`src/rtl/parity_rr_sched.sv`:
```
// parity_rr_sched
//   Shares one parity-append stage between NREQ byte requesters. A round-robin
//   arbiter grants one pending request per transfer. The granted byte is
//   registered together with its parity bit as {parity, byte}, and the word is
//   presented to the consumer through a valid/ready handshake.
//
// Ports
//   clk       rising-edge clock
//   rst       synchronous, active-high reset
//   req       req[i]=1: requester i has a byte pending
//   req_data  byte i at [i*DW +: DW]
//   gnt       one-hot grant; gnt[i]=1 means byte i is captured at this edge
//   o_valid   o_data/o_src hold a word
//   o_ready   consumer accepts the word when o_valid && o_ready
//   o_data    [DW] parity bit, [DW-1:0] captured byte
//   o_src     index of the requester that produced o_data
//   o_count   number of accepted words, wraps at 16 bits
module parity_rr_sched #(
    parameter int NREQ = 4,
    parameter int DW   = 8,
    parameter int ODD  = 0,
    localparam int SW  = (NREQ > 1) ? $clog2(NREQ) : 1
) (
    input  logic                 clk,
    input  logic                 rst,
    input  logic [NREQ-1:0]      req,
    input  logic [NREQ*DW-1:0]   req_data,
    output logic [NREQ-1:0]      gnt,
    output logic                 o_valid,
    input  logic                 o_ready,
    output logic [DW:0]          o_data,
    output logic [SW-1:0]        o_src,
    output logic [15:0]          o_count
);

    typedef enum logic {
        IDLE = 1'b0,
        FULL = 1'b1
    } state_t;

    state_t          state_q;
    state_t          state_d;
    logic [SW-1:0]   ptr_q;
    logic [SW-1:0]   sel;
    logic [DW-1:0]   byte_sel;
    logic            can_load;
    logic            load;
    logic            accept;
    logic            found;
    int              idx;

    function automatic logic par_of(input logic [DW-1:0] b);
        return (ODD != 0) ? ~^b : ^b;
    endfunction

    assign o_valid  = (state_q == FULL);
    assign can_load = !o_valid || o_ready;
    assign accept   = o_valid && o_ready;

    // Round-robin search starts one past the last granted requester, so the
    // most recently served requester has the lowest priority next time.
    always_comb begin
        gnt   = '0;
        sel   = '0;
        found = 1'b0;
        idx   = 0;
        if (!rst && can_load) begin
            for (int k = 1; k <= NREQ; k++) begin
                idx = (int'(ptr_q) + k) % NREQ;
                if (!found && req[idx]) begin
                    found    = 1'b1;
                    gnt[idx] = 1'b1;
                    sel      = SW'(idx);
                end
            end
        end
    end

    assign load     = found;
    assign byte_sel = req_data[int'(sel)*DW +: DW];

    // A load on an accepting edge keeps the stage FULL, sustaining one word
    // per cycle.
    always_comb begin
        state_d = state_q;
        if (load) begin
            state_d = FULL;
        end else if (accept) begin
            state_d = IDLE;
        end
    end

    always_ff @(posedge clk) begin
        if (rst) begin
            state_q <= IDLE;
            ptr_q   <= SW'(NREQ - 1);
            o_data  <= '0;
            o_src   <= '0;
            o_count <= '0;
        end else begin
            state_q <= state_d;
            if (load) begin
                o_data <= {par_of(byte_sel), byte_sel};
                o_src  <= sel;
                ptr_q  <= sel;
            end
            if (accept) begin
                o_count <= o_count + 16'd1;
            end
        end
    end

endmodule

```
`config.mk`:
```
export PLATFORM = asap7
export DESIGN_NAME = parity_rr_sched
export DESIGN_NICKNAME = d
export VERILOG_FILES = /design/src/rtl/parity_rr_sched.sv
export SDC_FILE = /design/constraint.sdc
export NUM_CORES = 1
export LEC_CHECK = 0
export ABC_AREA = 1
export BUFFER_PORTS_ARGS = -buffer_cell BUFx2_ASAP7_75t_R
export CAP_MARGIN = 20
export CORE_MARGIN = 0.5
export CORE_UTILIZATION = 59
export CORNER = WC
export DETAILED_ROUTE_END_ITERATION = 8
export PLACE_DENSITY = 0.95
export SLEW_MARGIN = 15
export SYNTH_ARGS = -nofsm -noshare
export SYNTH_HDL_FRONTEND = slang
export SYNTH_SLANG_ARGS = --single-unit
```
`constraint.sdc`:
```
# times in ps, capacitances in fF
create_clock -name clk -period 1720 [get_ports clk]
set_input_delay 344 -clock clk [delete_from_list [all_inputs] [get_ports clk]]
set_output_delay 344 -clock clk [all_outputs]
set_load 1 [all_outputs]
```
==> out/summary.txt <==
status: finished clean
Register Area: 8.75 um^2
core box area: 63.0 um^2
Hold Crit Class: reg -> reg
Max-slew headroom: 0.209
adder and majority gate portion of the synthesized area: 0
crit path launch type: input pin
synth top area cells: DFFHQNx1 (23%), INVx1 (9.1%), OAI21x1 (8.8%)
Seq/Total Area, Yosys: 0.227
power density over the cells: 3230 mW/mm^2
clk buf depth: 2
clk sinks: 30
setup tns final: 0 ps
worst skew pair latency: 72 ps
Yosys reg bits: 30
DR vias: 2,931
number of setup violations in the final report: 0
IO Pins: 71
Post-CTS Setup Bufs: 0
Overflow after GRT: 0
Initial Util: 0.612
Slew Limit Fails: 0
RSZ-0062 raised after global routing: no
WHS: 93.9 ps
Synthesized Nets: 387
Synth top area share: 0.227
XOR/XNOR Fraction of Synth Area: 0.0382
Root Driver: BUFx2
area grow syn2layout: 13.0%
GRT Util Overall: 0.106
share of cells above drive strength 1: 0.284
mean post-synth cell area: 0.111 um^2
ANT nets after route: 0
top cell type by total area after synthesis: DFFHQNx1
period utilization: 0.629
peak supply drop: 1.03 mV
max cap viols: 0
Leakage: 482 nW
final setup skew: 5.48 ps
starting DRC count in detailed routing: 36
Highest Clock Rate: 924 MHz
Synth Warn #: 1
r2r setup slk: 852 ps
clock transition at the registers of the reported paths: 41 ps
total CTS buffers: 5
commonest non-fill, non-tap cells in the layout: INVx1 (80), BUFx2 (80), NAND2x1 (32)
Die H: 9.09 um
CTS tree: done
Final Power: 0.000141 W
routed vias/inst: 6.24
Mapped Area: 38.6 um^2
simple-gate area share of the yosys netlist: 0.314
die area: 82.6 um^2
post-detailed-route wirelength per cell: 1.43 um
Mapped Cells: 348
worst-margin pin slew: 253 ps
Post-Route WL: 674 um
PortBufs: 70
HPWL after DPL: 557 um
count of hold buffers inserted by post-cts repair: 0
Final #Nets: 451
Synth Flop Type: DFFHQNx1
minimum clock period: 1083 ps
compound-cell area share of the yosys netlist: 0.260
htree depth: 2
first-pass GRT wire length: 1130 um
area occupied by multi-input gates: 23.6 um^2
cts repair resizes: 0
die width: 9.09 um
CP endpoint kind: output port
Async SR Flop Fraction: 0
drt pass-1 iters: 4
ant diodes: 0
Final Hold Violating Endpoints: 0
Crit Path Max Fanout: 5
DRC Markers: 0
final core occ: 0.692
main combinational cell family by area after synthesis: simple AND/OR/NAND/NOR gates
kind of critical path: in -> out
Layout fillers: 342
Routability Congestion: 0.547
largest net degree at the start of global routing: 25
Worst Path Required: 1376 ps
vias in the first global route: 2,800
library cells used by synthesis: 34
data arrival time of the critical path: 739 ps
Cell Rows: 29
[registers in the layout (all words and copies together) (netlist names)]
register / flops
o_count: 16
o_data: 9
o_src: 2
ptr_q: 2
o_valid: 1
[per-stage QoR]
stage	setup WS (ps)	cells	area, um^2
6_report	637	470	43.6
3_3_place_gp	647	463	43.1
4_1_cts	639	470	43.6
2_1_floorplan	730	348	38.6
5_1_grt	623	470	43.6
3_5_place_dp	639	463	43.1
[synth_stat cells, types with 2 or more instances]
cell / count
OA211x2: 2
AND3x1: 24
NOR3x1: 16
AOI21x1: 26
XNOR2x2: 2
AND2x2: 9
BUFx2: 3
INVx1: 80
AO21x1: 21
XOR2x2: 5
NOR2x1: 24
OR3x1: 2
NAND2x1: 32
XOR2x1: 2
DFFHQNx1: 30
AOI211x1: 2
BUFx6f: 5
OAI21x1: 29
INVx3: 2
BUFx8: 2
NAND3x1: 2
BUFx3: 2
OA21x2: 9
BUFx12f: 4
NAND2x2: 3
NOR2x2: 2
[power by group]
| part | switching [W] | leakage [nW] | internal [W] |
|---|---|---|---|
| clock | 0.00000507 | 6.60 | 0.00000319 |
| sequential | 0.00000262 | 80.6 | 0.0000226 |
| combinational | 0.0000645 | 395 | 0.0000422 |
[layer usage]
layer,track usage,wire length (um),vias to the layer above
M4,0.0207,55,38
M5,0.0216,24,0
M1,-,-,1218
M7,0,0,-
M3,0.234,354,157
M2,0.232,241,1518
M6,0,0,0
[worst max-delay path: stages]
cell and delay [ps]:
BUFx2 27, INVx1 23, NOR3x1 27, NOR2x1 45, NAND2x2 49, NOR2x2 40
NAND2x1 39, INVx1 27, OA211x2 50, OA21x2 37, BUFx2 30
[cell type report]
class / instances / area share
multi-input combinational: 219 / 0.542
sequential: 30 / 0.201
timing repair buffer: 73 / 0.122
inverter: 83 / 0.0850
tap: 58 / 0.0388
clock buffer: 7 / 0.0117
[path summary, 6_finish.rpt]
path	startpoint	end	cells past startpoint
setup reg to reg	ptr_q[1]	o_data[8]	15
hold / removal	o_count[9]	o_count[9]	1
setup / recovery	req[0]	gnt[1]	11
hold reg to reg	o_count[9]	o_count[9]	1
[cells by family (layout without fill, tap and decap cells)]
| family | Yosys count | in the layout |
|---|---|---|
| XOR/XNOR | 9 | 9 |
| AO/OA/AOI/OAI | 91 | 91 |
| flip-flops | 30 | 30 |
| buffers and inverters | 99 | 163 |
| AND/OR/NAND/NOR | 119 | 119 |
Note: power is estimated with default switching activity, not from simulation.
